===== config.mk =====
export PLATFORM = asap7
export DESIGN_NAME = bcd_conv_arbiter_flat
export DESIGN_NICKNAME = d
export VERILOG_FILES = /design/src/rtl/bcd_conv_arbiter_if.sv /design/src/rtl/bcd_conv_arbiter.sv /design/src/flat_wrapper.sv
export SDC_FILE = /design/constraint.sdc
export NUM_CORES = 1
export LEC_CHECK = 0
export ABC_AREA = 1
export BUFFER_PORTS_ARGS = -buffer_cell BUFx2_ASAP7_75t_R
export CAP_MARGIN = 20
export CELL_PAD_IN_SITES_DETAIL_PLACEMENT = 0
export CELL_PAD_IN_SITES_GLOBAL_PLACEMENT = 1
export CORE_ASPECT_RATIO = 1.25
export CORE_MARGIN = 1
export CORE_UTILIZATION = 42
export CORNER = WC
export DETAILED_ROUTE_END_ITERATION = 12
export PLACE_DENSITY = 0.92
export SYNTH_ARGS = -nofsm -noshare
export SYNTH_HDL_FRONTEND = slang
export SYNTH_SLANG_ARGS = --single-unit

===== constraint.sdc =====
# times in ps, capacitances in fF
create_clock -name clk_i -period 1390 [get_ports clk_i]
set_input_delay 0 -clock clk_i [delete_from_list [all_inputs] [get_ports clk_i]]
set_output_delay 0 -clock clk_i [all_outputs]
set_load 1 [all_outputs]

===== src/rtl/bcd_conv_arbiter_if.sv =====
// Bundle of requester-side and converter-side signals around bcd_conv_arbiter.
// slave modport: the arbiter. master modport: the surrounding clients and converter.
interface bcd_conv_arbiter_if #(
    parameter int NUM_REQ = 4,
    parameter int N       = 13
);
    // requester side
    logic [NUM_REQ-1:0]   req_i;
    logic [NUM_REQ*N-1:0] bcd_i;
    logic [NUM_REQ-1:0]   gnt_o;
    logic [NUM_REQ-1:0]   done_o;
    logic [31:0]          binary_o;
    logic                 err_o;
    logic                 busy_o;
    // converter side
    logic                 conv_start_o;
    logic [N-1:0]         conv_bcd_o;
    logic                 conv_ready_i;
    logic                 conv_done_i;
    logic [31:0]          conv_binary_i;

    modport slave (
        input  req_i, bcd_i, conv_ready_i, conv_done_i, conv_binary_i,
        output gnt_o, done_o, binary_o, err_o, busy_o, conv_start_o, conv_bcd_o
    );

    modport master (
        output req_i, bcd_i, conv_ready_i, conv_done_i, conv_binary_i,
        input  gnt_o, done_o, binary_o, err_o, busy_o, conv_start_o, conv_bcd_o
    );
endinterface


===== src/rtl/bcd_conv_arbiter.sv =====
// Round-robin arbiter sharing one sequential BCD-to-binary converter among
// NUM_REQ requesters. One request in flight at a time: IDLE -> LAUNCH -> WAIT -> RESP.
// Every output is a flop, so all outputs are Moore-style.
// Optional feature macro: BCD_ARB_CHECK_EN -- when defined, operands containing a
// complete digit above 9 are rejected (granted, never started, answered with err_o=1).
module bcd_conv_arbiter #(
    parameter int NUM_REQ = 4,
    parameter int N       = 13
) (
    input  logic              clk_i,
    input  logic              reset_i,
    bcd_conv_arbiter_if.slave bus
);
    localparam int PW = (NUM_REQ > 1) ? $clog2(NUM_REQ) : 1;
    localparam int ND = N / 4;  // complete digits only; a partial top digit is never checked
    localparam logic [NUM_REQ-1:0] ONE = NUM_REQ'(1);

    typedef enum logic [1:0] {IDLE, LAUNCH, WAIT, RESP} state_t;

    state_t               state_reg, state_next;
    logic [PW-1:0]        ptr_reg, ptr_next;
    logic [PW-1:0]        owner_reg, owner_next;
    logic [N-1:0]         operand_reg, operand_next;
    logic                 bad_reg, bad_next;
    logic [NUM_REQ-1:0]   gnt_reg, gnt_next;
    logic [NUM_REQ-1:0]   done_reg, done_next;
    logic [31:0]          binary_reg, binary_next;
    logic                 err_reg, err_next;
    logic                 busy_reg, busy_next;
    logic                 start_reg, start_next;

    logic [N-1:0]         operand_arr [NUM_REQ];
    logic                 found;
    logic [PW-1:0]        win;
    logic [PW-1:0]        cand;
    int                   idx;
    logic [N-1:0]         win_operand;
    logic                 win_bad;
    logic [PW-1:0]        ptr_inc;

    genvar gi;

    // Slice the flat operand bus into one entry per requester.
    generate
        for (gi = 0; gi < NUM_REQ; gi++) begin : g_slice
            assign operand_arr[gi] = bus.bcd_i[gi*N +: N];
        end
    endgenerate

    // Round-robin search: first active request at or above the pointer, with wrap.
    always_comb begin
        found = 1'b0;
        win   = '0;
        cand  = '0;
        idx   = 0;
        for (int i = 0; i < NUM_REQ; i++) begin
            idx = int'(ptr_reg) + i;
            if (idx >= NUM_REQ) idx = idx - NUM_REQ;
            cand = PW'(idx);
            if (!found && bus.req_i[cand]) begin
                found = 1'b1;
                win   = cand;
            end
        end
    end

    assign win_operand = operand_arr[win];

`ifdef BCD_ARB_CHECK_EN
    logic [ND-1:0] digit_bad;
    generate
        for (gi = 0; gi < ND; gi++) begin : g_digit
            assign digit_bad[gi] = (win_operand[gi*4 +: 4] > 4'd9);
        end
    endgenerate
    assign win_bad = |digit_bad;
`else
    assign win_bad = 1'b0;
`endif

    // Just-served requester becomes lowest priority.
    assign ptr_inc = (int'(owner_reg) == NUM_REQ - 1) ? '0 : owner_reg + PW'(1);

    // Next-state and next-output logic; outputs are registered below.
    always_comb begin
        state_next   = state_reg;
        ptr_next     = ptr_reg;
        owner_next   = owner_reg;
        operand_next = operand_reg;
        bad_next     = bad_reg;
        binary_next  = binary_reg;
        err_next     = err_reg;
        gnt_next     = '0;
        done_next    = '0;
        start_next   = 1'b0;
        case (state_reg)
            IDLE: begin
                if (found && bus.conv_ready_i) begin
                    state_next   = LAUNCH;
                    owner_next   = win;
                    operand_next = win_operand;
                    bad_next     = win_bad;
                    gnt_next     = ONE << win;
                    start_next   = !win_bad;
                end
            end
            LAUNCH: begin
                ptr_next = ptr_inc;
                if (bad_reg) begin
                    // rejected operand: skip the converter and answer immediately
                    state_next  = RESP;
                    binary_next = '0;
                    err_next    = 1'b1;
                    done_next   = ONE << owner_reg;
                end else begin
                    state_next = WAIT;
                end
            end
            WAIT: begin
                if (bus.conv_done_i) begin
                    state_next  = RESP;
                    binary_next = bus.conv_binary_i;
                    err_next    = 1'b0;
                    done_next   = ONE << owner_reg;
                end
            end
            RESP: begin
                state_next = IDLE;
            end
            default: begin
                state_next = IDLE;
            end
        endcase
        busy_next = (state_next != IDLE);
    end

    // State and output registers; reset aborts any transaction in flight.
    always_ff @(posedge clk_i or posedge reset_i) begin
        if (reset_i) begin
            state_reg   <= IDLE;
            ptr_reg     <= '0;
            owner_reg   <= '0;
            operand_reg <= '0;
            bad_reg     <= 1'b0;
            gnt_reg     <= '0;
            done_reg    <= '0;
            binary_reg  <= '0;
            err_reg     <= 1'b0;
            busy_reg    <= 1'b0;
            start_reg   <= 1'b0;
        end else begin
            state_reg   <= state_next;
            ptr_reg     <= ptr_next;
            owner_reg   <= owner_next;
            operand_reg <= operand_next;
            bad_reg     <= bad_next;
            gnt_reg     <= gnt_next;
            done_reg    <= done_next;
            binary_reg  <= binary_next;
            err_reg     <= err_next;
            busy_reg    <= busy_next;
            start_reg   <= start_next;
        end
    end

    assign bus.gnt_o        = gnt_reg;
    assign bus.done_o       = done_reg;
    assign bus.binary_o     = binary_reg;
    assign bus.err_o        = err_reg;
    assign bus.busy_o       = busy_reg;
    assign bus.conv_start_o = start_reg;
    assign bus.conv_bcd_o   = operand_reg;

endmodule


===== src/flat_wrapper.sv =====
// flat-port wrapper written by rule: the top's interface ports become plain ports
module bcd_conv_arbiter_flat 
#(
    parameter int NUM_REQ = 4,
    parameter int N       = 13
)
  (clk_i, reset_i, bus_req_i, bus_bcd_i, bus_conv_ready_i, bus_conv_done_i, bus_conv_binary_i, bus_gnt_o, bus_done_o, bus_binary_o, bus_err_o, bus_busy_o, bus_conv_start_o, bus_conv_bcd_o);
  bcd_conv_arbiter_if #(.NUM_REQ(NUM_REQ), .N(N)) bus_i ();
  input  logic clk_i;
  input  logic reset_i;
  input wire logic [$bits(bus_i.req_i)-1:0] bus_req_i;
  input wire logic [$bits(bus_i.bcd_i)-1:0] bus_bcd_i;
  input wire logic [$bits(bus_i.conv_ready_i)-1:0] bus_conv_ready_i;
  input wire logic [$bits(bus_i.conv_done_i)-1:0] bus_conv_done_i;
  input wire logic [$bits(bus_i.conv_binary_i)-1:0] bus_conv_binary_i;
  output wire logic [$bits(bus_i.gnt_o)-1:0] bus_gnt_o;
  output wire logic [$bits(bus_i.done_o)-1:0] bus_done_o;
  output wire logic [$bits(bus_i.binary_o)-1:0] bus_binary_o;
  output wire logic [$bits(bus_i.err_o)-1:0] bus_err_o;
  output wire logic [$bits(bus_i.busy_o)-1:0] bus_busy_o;
  output wire logic [$bits(bus_i.conv_start_o)-1:0] bus_conv_start_o;
  output wire logic [$bits(bus_i.conv_bcd_o)-1:0] bus_conv_bcd_o;
  assign bus_i.req_i = bus_req_i;
  assign bus_i.bcd_i = bus_bcd_i;
  assign bus_i.conv_ready_i = bus_conv_ready_i;
  assign bus_i.conv_done_i = bus_conv_done_i;
  assign bus_i.conv_binary_i = bus_conv_binary_i;
  assign bus_gnt_o = bus_i.gnt_o;
  assign bus_done_o = bus_i.done_o;
  assign bus_binary_o = bus_i.binary_o;
  assign bus_err_o = bus_i.err_o;
  assign bus_busy_o = bus_i.busy_o;
  assign bus_conv_start_o = bus_i.conv_start_o;
  assign bus_conv_bcd_o = bus_i.conv_bcd_o;
  bcd_conv_arbiter #(.NUM_REQ(NUM_REQ), .N(N)) u_core (.clk_i(clk_i), .reset_i(reset_i), .bus(bus_i));
endmodule

==> summary.md, run 1 <==
| Metric | Value |
|---|---|
| Status | finished clean |
| Max Slew Vio Count | 0 |
| Unique masters post-synth | 23 |
| RR Endpoint | u_core.bus.conv_bcd_o[6] |
| Global Route Usage Sum | 0.0898 |
| Slowest-stage cell, CP | BUFx2 |
| Worst Setup Path Type | register to register |
| Yosys top cell by area | DFFASRHQNx1 |
| Post-Place Cells | 696 |
| Adder-cell share of the synthesized area | 0 |
| Largest stage delay on the critical path | 105 ps |
| Sequential cell area fraction in the yosys report | 0.433 |
| N_diodes | 0 |
| Post-Layout Cell Count | 881 |
| FF-to-FF Start | u_core.ptr_reg[0] |
| Synth Register Bits | 61 |
| Area after DPL | 68.0 um^2 |
| Endpoints failing hold | 0 |
| I/O Buffers | 146 |
| I/O Pins | 148 |
| Post-cts sizing count | 0 |
| TNS Setup | 0 ps |
| Largest register FFs | 32 |
| Total power | 0.334 mW |
| Post-detail-place hpwl | 882 um |
| Simple-Gate Fraction of Synth Area | 0.233 |
| Setup slack at placement | 708 ps |
| Worst Path Buf+Inv | 7 |
| Syn Area/Cell | 0.129 um^2 |
| CP Max Fanout | 25 |
| Skew-Pair Late Insertion Delay | 87 ps |
| Final cell area excluding filler cells | 82.6 um^2 |
| Xor/xnor cell area share of the yosys netlist | 0.0123 |
| Cell mode on critical path | BUFx2 |
| Largest family of logic cells by synthesized area | simple AND/OR/NAND/NOR gates |
| Largest net degree at the start of global routing | 70 |
| VDD IR max | 2040 uV |
| Nets@finish | 876 |
| R2R setup slack | 652 ps |
| Clk sinks | 61 |
| Worst path cell trace | BUFx2 -> INVx3 -> NOR2x1 -> OAI21x1 -> NAND2x1 -> NAND2x2 -> INVx1 -> OAI21x1 -> BUFx2 -> INVx2 -> NAND2x2 -> NOR2x1 -> NOR2x1 -> BUFx2 -> AOI21x1 -> BUFx2 |
| Req. time, crit path | 1473 ps |
| Overflow after GRT | 0 |
| RSZ-0062 raised after global routing | false |
| Hold Crit Class | input pin to asynchronous set/reset pin |
| Synth area leaders | DFFASRHQNx1 (43%), NOR2x1 (13%), AOI21x1 (9.2%) |
| Post-synthesis compound-gate area fraction | 0.222 |
| Die width | 12.1 um |
| Top-area cell type share of the netlist area | 0.433 |
| Area Overhead vs Synth | 54.5% |
| Synth Cell Area | 53.5 um^2 |
| DRC | 0 |
| WP data arrival | 822 ps |
| Lkg Pwr | 796 nW |
| First-pass GRT wire length | 2.10 mm |
| Clock-pin slew on the worst setup and hold paths | 30 ps |
| Routed len/inst | 1.47 um |
| Critical path startpoint category | register |
| Yosys warnings | 1 |
| Cells after synthesis | 414 |
| Routability cong. | 0.537 |
| Vias in the first global route | 4,626 |
| Slew margin rel. | 0.360 |
| Die Ht | 14.6 um |
| Total CTS buffers | 9 |
| Tmin final | 738 ps |
| Die area | 177 um^2 |
| Cell family with most CP delay | buffers and inverters |
| Starting Density | 0.429 |
| CTS tree | done |
| DRT iter0 DRCs | 108 |
| Part of the cycle the worst path needs | 0.531 |
| WL final | 1.30 mm |
| Maxcap violations | 0 |
| PD cells | 4040 nW/um^2 |
| Number of vias per cell | 5.41 |
| Cts hold-fix bufs | 143 |
| Root Driver | BUFx4 |
| Core area | 125 um^2 |
| Via Count | 4,767 |
| Pre-Repair DR Iteration Count | 2 |
| Least-Margin Pin Slew | 205 ps |
| H-tree depth | 3 |
| Setup ws final | 652 ps |
| Max Fclk | 1.35 GHz |
| Setup Buffers After CTS | 0 |
| Site Rows | 46 |
| Clock buffer depth | 2 |
| DRT antenna net count | 0 |
| Clock Skew | 4.34 ps |
| R2R depth | 16 |
| Share of cells above drive strength 1 | 0.449 |
| Worst Setup End Kind | register |
| Final setup viols | 0 |
==> synthesized netlist by cell type <==
library cell / count
AND3x1: 9
XNOR2x1: 1
OAI22x1: 1
AND2x2: 6
AO21x1: 38
NOR2x1: 81
XOR2x2: 3
AOI21x1: 42
DFFASRHQNx1: 61
BUFx12f: 1
OAI21x1: 30
INVx2: 2
BUFx6f: 1
TIELOx1: 1
INVx1: 71
INVx3: 1
TIEHIx1: 1
NAND2x2: 2
BUFx4f: 1
BUFx2: 16
NOR2x2: 2
NAND2x1: 40
BUFx3: 3
==> cell families after synthesis <==
| kind of cell | count (synthesis) |
|---|---|
| and+or+nand+nor | 140 |
| AOI/OAI and AO/OA | 111 |
| buffers and inverters | 96 |
| DFF | 61 |
| xor gates and xnor gates | 4 |
| other | 2 |
==> final cells by class <==
cell class,instances,area [um^2]
clock buffers,16,2.29
repair buffers,321,23.4
fillers,655,42.2
inverters,74,3.32
flip-flops and latches,61,23.1
multi-input cells,255,25.0
well taps,92,2.68
tie cells,62,2.71
==> layout by cell type (no fill, tap or decap) <==
cell	Yosys	final
BUFx2	16	320
NOR2x1	81	81
INVx1	71	70
DFFASRHQNx1	61	61
TIEHIx1	1	61
AOI21x1	42	42
NAND2x1	40	40
AO21x1	38	38
OAI21x1	30	30
AND3x1	9	9
BUFx4	0	9
AND2x2	6	6
BUFx10	0	5
XOR2x2	3	3
INVx3	1	2
NOR2x2	2	2
NAND2x2	2	2
INVx2	2	2
BUFx8	0	2
XNOR2x1	1	1
OAI22x1	1	1
TIELOx1	1	1
BUFx5	0	1
==> through the flow <==
step	util	hold slack, ps
floorplan	-	10.6
CTS	0.647	-36.6
detailed placement	0.545	36.6
global route	0.662	1.66
global placement	0.545	36.3
finish	0.662	0.143
==> worst max-delay path by stage <==
stage	from	endpoint	slack, ps	cells after the start
after floorplan	u_core.ptr_reg[1]	u_core.bus.conv_bcd_o[1]	873	11
after global placement	u_core.ptr_reg[0]	u_core.bus.conv_bcd_o[0]	723	14
after detailed placement	u_core.ptr_reg[0]	u_core.bus.conv_bcd_o[0]	708	14
after CTS	u_core.ptr_reg[0]	u_core.bus.conv_bcd_o[8]	660	15
after global routing	u_core.ptr_reg[0]	u_core.bus.conv_bcd_o[6]	619	16
final	u_core.ptr_reg[0]	u_core.bus.conv_bcd_o[6]	652	16
==> worst register-to-register path, stage delays in order (launching register included) <==
cell         delay (ps)
DFFASRHQNx1          87
BUFx2                83
INVx3                48
NOR2x1               34
OAI21x1              40
NAND2x1              31
NAND2x2              32
INVx1                20
OAI21x1              19
BUFx2               105
INVx2                58
NAND2x2              50
NOR2x1               32
NOR2x1               19
BUFx2                30
AOI21x1              13
BUFx2                32
==> where the power goes <==
part           internal (mW)  switching (mW)
clock network         0.0246          0.0139
registers             0.0670          0.0120
logic                  0.101           0.115
==> routing by layer <==
metal	wire, um	up-vias	track usage
M2	461	2481	0.197
M6	0	0	0
M3	640	287	0.176
M5	53	0	0.0355
M1	-	1944	-
M7	0	-	0
M4	142	55	0.0325
Note: power is estimated with default switching activity, not from simulation.
==> inputs of run 2 (changes only) <==
--- a/config.mk
+++ b/config.mk
@@ -12,10 +12,10 @@
 export CELL_PAD_IN_SITES_GLOBAL_PLACEMENT = 1
 export CORE_ASPECT_RATIO = 1.25
 export CORE_MARGIN = 1
-export CORE_UTILIZATION = 42
+export CORE_UTILIZATION = 35
 export CORNER = WC
 export DETAILED_ROUTE_END_ITERATION = 12
-export PLACE_DENSITY = 0.92
+export PLACE_DENSITY = 0.83
 export SYNTH_ARGS = -nofsm -noshare
 export SYNTH_HDL_FRONTEND = slang
 export SYNTH_SLANG_ARGS = --single-unit
==> constraint.sdc (replaced) <==
# times in ps, capacitances in fF
create_clock -name clk_i -period 620 [get_ports clk_i]
set_input_delay 0 -clock clk_i [delete_from_list [all_inputs] [get_ports clk_i]]
set_output_delay 0 -clock clk_i [all_outputs]
set_load 1 [all_outputs]
==> summary.md, run 2 (synthesis gave the netlist of run 1 again) <==
| Metric | Value |
|---|---|
| Via Count | 4,885 (was 4,767) |
| Slew margin rel. | 0.288 (was 0.360) |
| Util after Layout | 0.570 (was 0.662) |
| Lkg Pwr | 825 nW (was 796 nW) |
| CTS tree | done (unchanged) |
| DRT iter0 DRCs | 60 (was 108) |
| Post-detail-place hpwl | 928 um (was 882 um) |
| Clock-pin slew on the worst setup and hold paths | 35 ps (was 30 ps) |
| Routed len/inst | 1.43 um (was 1.47 um) |
| Cell family with most CP delay | buffers and inverters (unchanged) |
| Tmin final | 599 ps (was 738 ps) |
| Endpoints failing hold | 0 (unchanged) |
| Area after DPL | 68.8 um^2 (was 68.0 um^2) |
| Worst path cell trace | BUFx6f -> XOR2x2 -> OAI21x1 -> NAND2x1 -> NAND2x2 -> OAI21x1 -> NOR2x2 -> BUFx3 -> AOI21x1 -> BUFx2 -> NOR2x1 -> AOI21x1 -> BUFx2 (was BUFx2 -> INVx3 -> NOR2x1 -> OAI21x1 -> NAND2x1 -> NAND2x2 -> INVx1 -> OAI21x1 -> BUFx2 -> INVx2 -> NAND2x2 -> NOR2x1 -> NOR2x1 -> BUFx2 -> AOI21x1 -> BUFx2) |
| Global Route Usage Sum | 0.0777 (was 0.0898) |
| Max Fclk | 1.67 GHz (was 1.35 GHz) |
| Setup ws final | 21.2 ps (was 652 ps) |
| N_diodes | 0 (unchanged) |
| Most used routing layer in global routing | M2 (unchanged) |
| Die area | 206 um^2 (was 177 um^2) |
| Site Rows | 50 (was 46) |
| Req. time, crit path | 680 ps (was 1473 ps) |
| Final cell area excluding filler cells | 84.7 um^2 (was 82.6 um^2) |
| I/O Pins | 148 (unchanged) |
| H-tree depth | 3 (unchanged) |
| CP Max Fanout | 19 (was 25) |
| Clock buffer depth | 2 (unchanged) |
| Area Overhead vs Synth | 58.5% (was 54.5%) |
| Nets@finish | 906 (was 876) |
| TNS Setup | 0 ps (unchanged) |
| Maxcap violations | 0 (unchanged) |
| GR Layer Usage M3 | 0.157 (was 0.176) |
| WL final | 1.31 mm (was 1.30 mm) |
| Skew-Pair Late Insertion Delay | 90 ps (was 87 ps) |
| DRT antenna net count | 0 (unchanged) |
| Clk sinks | 61 (unchanged) |
| Root Driver | BUFx4 (unchanged) |
| Commonest cells after routing, fill and taps aside | BUFx2 (343), NOR2x1 (81), INVx1 (70) (was BUFx2 (320), NOR2x1 (81), INVx1 (70)) |
| Final setup viols | 0 (unchanged) |
| Hold Crit Class | input pin to register (was input pin to asynchronous set/reset pin) |
| Routability cong. | 0.502 (was 0.537) |
| Core area | 149 um^2 (was 125 um^2) |
| First-pass GRT wire length | 2.11 mm (was 2.10 mm) |
| PD cells | 8670 nW/um^2 (was 4040 nW/um^2) |
| Status | finished clean (unchanged) |
| Grt M2 use | 0.161 (was 0.197) |
| Most common cell after layout, fill and taps aside | BUFx2 (unchanged) |
| Largest stage delay on the critical path | 96 ps (was 105 ps) |
| R2R depth | 13 (was 16) |
| Vias in the first global route | 4,768 (was 4,626) |
| DRC | 0 (unchanged) |
| WP data arrival | 658 ps (was 822 ps) |
| Starting Density | 0.360 (was 0.429) |
| Die Ht | 15.8 um (was 14.6 um) |
| Die width | 13.1 um (was 12.1 um) |
| Least-Margin Pin Slew | 228 ps (was 205 ps) |
| Worst Setup Path Type | register to register (unchanged) |
| Hold depth | 6 |
| I/O Buffers | 146 (unchanged) |
| Critical path startpoint category | register (unchanged) |
| Hold WS | 1.03 ps (was 0.143 ps) |
| CP Depth | 13 (was 16) |
| Total CTS buffers | 9 (unchanged) |
| Largest net degree at the start of global routing | 51 (was 70) |
| Pre-Repair DR Iteration Count | 2 (unchanged) |
| Worst Setup End Kind | register (unchanged) |
| Worst Path Buf+Inv | 4 (was 7) |
| Largest register FFs | 32 (unchanged) |
| RSZ-0062 raised after global routing | false (unchanged) |
| Share of cells above drive strength 1 | 0.469 (was 0.449) |
| M4 Usage GRT | 0.0303 (was 0.0325) |
| Setup slack at placement | 36.0 ps (was 708 ps) |
| Part of the cycle the worst path needs | 0.966 (was 0.531) |
| VDD IR max | 3830 uV (was 2040 uV) |
| Clock Skew | 6.56 ps (was 4.34 ps) |
| Number of vias per cell | 5.32 (was 5.41) |
| Overflow after GRT | 0 (unchanged) |
| Max Slew Vio Count | 0 (unchanged) |
| Slowest-stage cell, CP | DFFASRHQNx1 (was BUFx2) |
## run 2: changes by cell type in the layout (fill, tap and decap cells not counted), sizes merged
| cell | change |
|---|---|
| BUF | +26 |
| INV | +4 |
## run 2: per-layer routing
layer / vias to the layer above / wire [um] / part of all wire
M1: 2004 / - / -
M2: 2574 / 457 / 0.35
M3: 241 / 647 / 0.49
M4: 66 / 137 / 0.10
M5: 0 / 66 / 0.050
M6: 0 / 0 / 0
M7: - / 0 / 0
## run 2: layout make-up
cell class                 count  area, um^2
clock inverter                 4       0.350
tap                          100        2.92
multi-input combinational    255        25.1
inverter                      74        3.32
timing repair buffer         351        25.8
fill                         730        64.0
clock buffer                  12        1.40
tie                           62        2.71
sequential                    61        23.1
## run 2: metrics by stage
| stage | power [mW] | cells |
|---|---|---|
| after floorplan | 0.503 | 474 |
| after global placement | 0.576 | 710 |
| after detailed placement | 0.582 | 710 |
| after CTS | 0.709 | 872 |
| after global routing | 0.771 | 919 |
| final | 0.735 | 919 |
## run 2: repair_timing
action,CTS,global route
hold buffers,146,44
resized for setup,0,1
hold endpoints to repair,89,13
setup endpoints to repair,0,13
setup buffers,0,3
## run 2: report_power, final
part | total (mW) | internal [mW] | switching, mW
Clock | 0.0697 | 0.0348 | 0.0349
Sequential | 0.177 | 0.150 | 0.0264
Combinational | 0.489 | 0.230 | 0.258
## run 2: path summary, 6_finish.rpt
kind / start / endpoint / slack [ps]
worst max register to register: u_core.ptr_reg[0] / u_core.bus.conv_bcd_o[1] / 21
max in group asynchronous: reset_i / u_core.bus.done_o[1] / 452
worst min register to register: u_core.bus.conv_bcd_o[5] / u_core.bus.conv_bcd_o[5] / 104
worst min-delay path: bus_bcd_i[26] / u_core.bus.conv_bcd_o[0] / 1
min in group asynchronous: reset_i / u_core.bus.binary_o[14] / 7
worst max-delay path: u_core.ptr_reg[0] / u_core.bus.conv_bcd_o[1] / 21
## run 2: worst reg2reg max path: stages, from the launching register on
cell,delay (ps)
DFFASRHQNx1,96
BUFx6f,49
XOR2x2,70
OAI21x1,20
NAND2x1,45
NAND2x2,32
OAI21x1,31
NOR2x2,39
BUFx3,62
AOI21x1,29
BUFx2,32
NOR2x1,16
AOI21x1,19
BUFx2,29
==> inputs of run 3 (changes only) <==
--- a/config.mk
+++ b/config.mk
@@ -8,14 +8,12 @@
 export ABC_AREA = 1
 export BUFFER_PORTS_ARGS = -buffer_cell BUFx2_ASAP7_75t_R
 export CAP_MARGIN = 20
-export CELL_PAD_IN_SITES_DETAIL_PLACEMENT = 0
-export CELL_PAD_IN_SITES_GLOBAL_PLACEMENT = 1
 export CORE_ASPECT_RATIO = 1.25
 export CORE_MARGIN = 1
-export CORE_UTILIZATION = 35
+export CORE_UTILIZATION = 47
 export CORNER = WC
 export DETAILED_ROUTE_END_ITERATION = 12
-export PLACE_DENSITY = 0.83
+export PLACE_DENSITY = 0.84
 export SYNTH_ARGS = -nofsm -noshare
 export SYNTH_HDL_FRONTEND = slang
 export SYNTH_SLANG_ARGS = --single-unit
==> summary.md, run 3 (synthesis gave the netlist of run 1 again) <==
| Metric | Value |
|---|---|
| Routability cong. | 0.520 (was 0.502) |
| Final setup viols | 0 (unchanged) |
| Final cell area excluding filler cells | 85.3 um^2 (was 84.7 um^2) |
| Largest register FFs | 32 (unchanged) |
| Status | finished clean (unchanged) |
| Largest stage delay on the critical path | 114 ps (was 96 ps) |
| CTS tree | done (unchanged) |
| Hold Crit Class | input pin to register (unchanged) |
| Least-Margin Pin Slew | 240 ps (was 228 ps) |
| CP Max Fanout | 21 (was 19) |
| Setup slack at placement | 11.3 ps (was 36.0 ps) |
| Die area | 161 um^2 (was 206 um^2) |
| Post-detail-place hpwl | 901 um (was 928 um) |
| DRT antenna net count | 0 (unchanged) |
| Hold depth | 6 (unchanged) |
| WP data arrival | 654 ps (was 658 ps) |
| Worst path cell trace | BUFx4f -> INVx3 -> NOR2x1 -> OAI21x1 -> NAND2x1 -> NAND2x2 -> AND2x2 -> OAI21x1 -> AOI21x1 -> BUFx2 -> NOR2x1 -> AOI21x1 (was BUFx6f -> XOR2x2 -> OAI21x1 -> NAND2x1 -> NAND2x2 -> OAI21x1 -> NOR2x2 -> BUFx3 -> AOI21x1 -> BUFx2 -> NOR2x1 -> AOI21x1 -> BUFx2) |
| Area after DPL | 68.1 um^2 (was 68.8 um^2) |
| Share of cells above drive strength 1 | 0.478 (was 0.469) |
| Number of vias per cell | 5.66 (was 5.32) |
| Routed len/inst | 1.66 um (was 1.43 um) |
| Util after Layout | 0.773 (was 0.570) |
| Critical path startpoint category | register (unchanged) |
| Tmin final | 596 ps (was 599 ps) |
| Clock Skew | 6.24 ps (was 6.56 ps) |
| Worst Setup Path Type | register to register (unchanged) |
| Pre-Repair DR Iteration Count | 4 (was 2) |
| Largest net degree at the start of global routing | 52 (was 51) |
| DRC | 0 (unchanged) |
| Slew margin rel. | 0.248 (was 0.288) |
| N_diodes | 0 (unchanged) |
| Commonest cells after routing, fill and taps aside | BUFx2 (361), NOR2x1 (81), INVx1 (70) (was BUFx2 (343), NOR2x1 (81), INVx1 (70)) |
| Endpoints failing hold | 0 (unchanged) |
| Setup ws final | 24.0 ps (was 21.2 ps) |
| Root Driver | BUFx4 (unchanged) |
| H-tree depth | 3 (unchanged) |
| Maxcap violations | 0 (unchanged) |
| Lkg Pwr | 834 nW (was 825 nW) |
| TNS Setup | 0 ps (unchanged) |
| I/O Pins | 148 (unchanged) |
| R2R depth | 12 (was 13) |
| Skew-Pair Late Insertion Delay | 90 ps (about the same) |
| Max Fclk | 1.68 GHz (was 1.67 GHz) |
| WL final | 1.53 mm (was 1.31 mm) |
| Vias in the first global route | 4,830 (was 4,768) |
| Overflow after GRT | 0 (unchanged) |
| Fillers | 484 (was 730) |
| Core area | 110 um^2 (was 149 um^2) |
| DRT iter0 DRCs | 143 (was 60) |
| VDD IR max | 5060 uV (was 3830 uV) |
| Post-Place Cells | 693 (was 710) |
| First-pass GRT wire length | 2.19 mm (was 2.11 mm) |
| Die Ht | 13.9 um (was 15.8 um) |
| Worst Setup End Kind | register (unchanged) |
| Req. time, crit path | 678 ps (was 680 ps) |
| Area Overhead vs Synth | 59.5% (was 58.5%) |
| Slowest-stage cell, CP | AND2x2 (was DFFASRHQNx1) |
| Max Slew Vio Count | 0 (unchanged) |
| PD cells | 8450 nW/um^2 (was 8670 nW/um^2) |
| I/O Buffers | 146 (unchanged) |
| Most common cell after layout, fill and taps aside | BUFx2 (unchanged) |
| Hold WS | 3.33 ps (was 1.03 ps) |
| Part of the cycle the worst path needs | 0.961 (was 0.966) |
| Nets@finish | 921 (was 906) |
| Clk sinks | 61 (unchanged) |
| Site Rows | 43 (was 50) |
| Clock-pin slew on the worst setup and hold paths | 32 ps (was 35 ps) |
| Starting Density | 0.485 (was 0.360) |
| Global Route Usage Sum | 0.104 (was 0.0777) |
| Total CTS buffers | 9 (unchanged) |
| Total power | 0.721 mW (was 0.735 mW) |
| Post-Layout Cell Count | 920 (was 919) |
| Clock buffer depth | 2 (unchanged) |
| Via Count | 5,209 (was 4,885) |
| Die width | 11.5 um (was 13.1 um) |
==> run 3: power by group <==
| group | switching (mW) | internal (mW) | leakage (nW) |
|---|---|---|---|
| Clock | 0.0342 | 0.0298 | 26.4 |
| Sequential | 0.0275 | 0.150 | 141 |
| Combinational | 0.263 | 0.215 | 666 |
==> run 3: what timing repair did <==
item / 4_1_cts / 5_1_grt
endpoints found under the setup margin: 0 / 13
setup buffers: 0 / 7
hold buffers: 145 / 59
hold endpoints to repair: 89 / 13
resized for setup: 0 / 5
==> run 3: routing by layer <==
metal,global-route usage,routed length [um],up-vias,share of wire
M2,0.214,467,2729,0.31
M4,0.0396,150,66,0.098
M3,0.218,846,376,0.55
M6,0,1,2,0.00066
M5,0.0364,59,2,0.039
M7,0,1,-,0.00066
M1,-,-,2034,-
==> run 3: final cells by class <==
class                   instances  area [um^2]  share of cell area
clock buffers                  11         1.20              0.0140
clock inverters                 5        0.408             0.00479
inverters                      74         3.34              0.0392
multi-input cells             255         25.0               0.293
flip-flops and latches         61         23.1               0.271
well taps                      86         2.51              0.0294
tie cells                      62         2.71              0.0318
repair buffers                366         27.0               0.316
==> run 3: path summary, 6_finish.rpt <==
| kind | slack [ps] | end | start |
|---|---|---|---|
| max | 24 | u_core.bus.conv_bcd_o[0] | u_core.ptr_reg[0] |
| min | 3 | u_core.bus.conv_bcd_o[3] | bus_bcd_i[3] |
| max reg2reg | 24 | u_core.bus.conv_bcd_o[0] | u_core.ptr_reg[0] |
| min reg2reg | 104 | u_core.bus.conv_bcd_o[2] | u_core.bus.conv_bcd_o[2] |
| max in group asynchronous | 450 | u_core.bus.binary_o[28] | reset_i |
| min in group asynchronous | 6 | u_core.bus.binary_o[13] | reset_i |
==> run 3: worst max-delay path, delay by kind of cell (launching register included) <==
kind / cells / cell delay (ps)
buffers and inverters: 3 / 124
AND/OR/NAND/NOR: 5 / 220
AO/OA/AOI/OAI: 4 / 116
flip-flops: 1 / 93
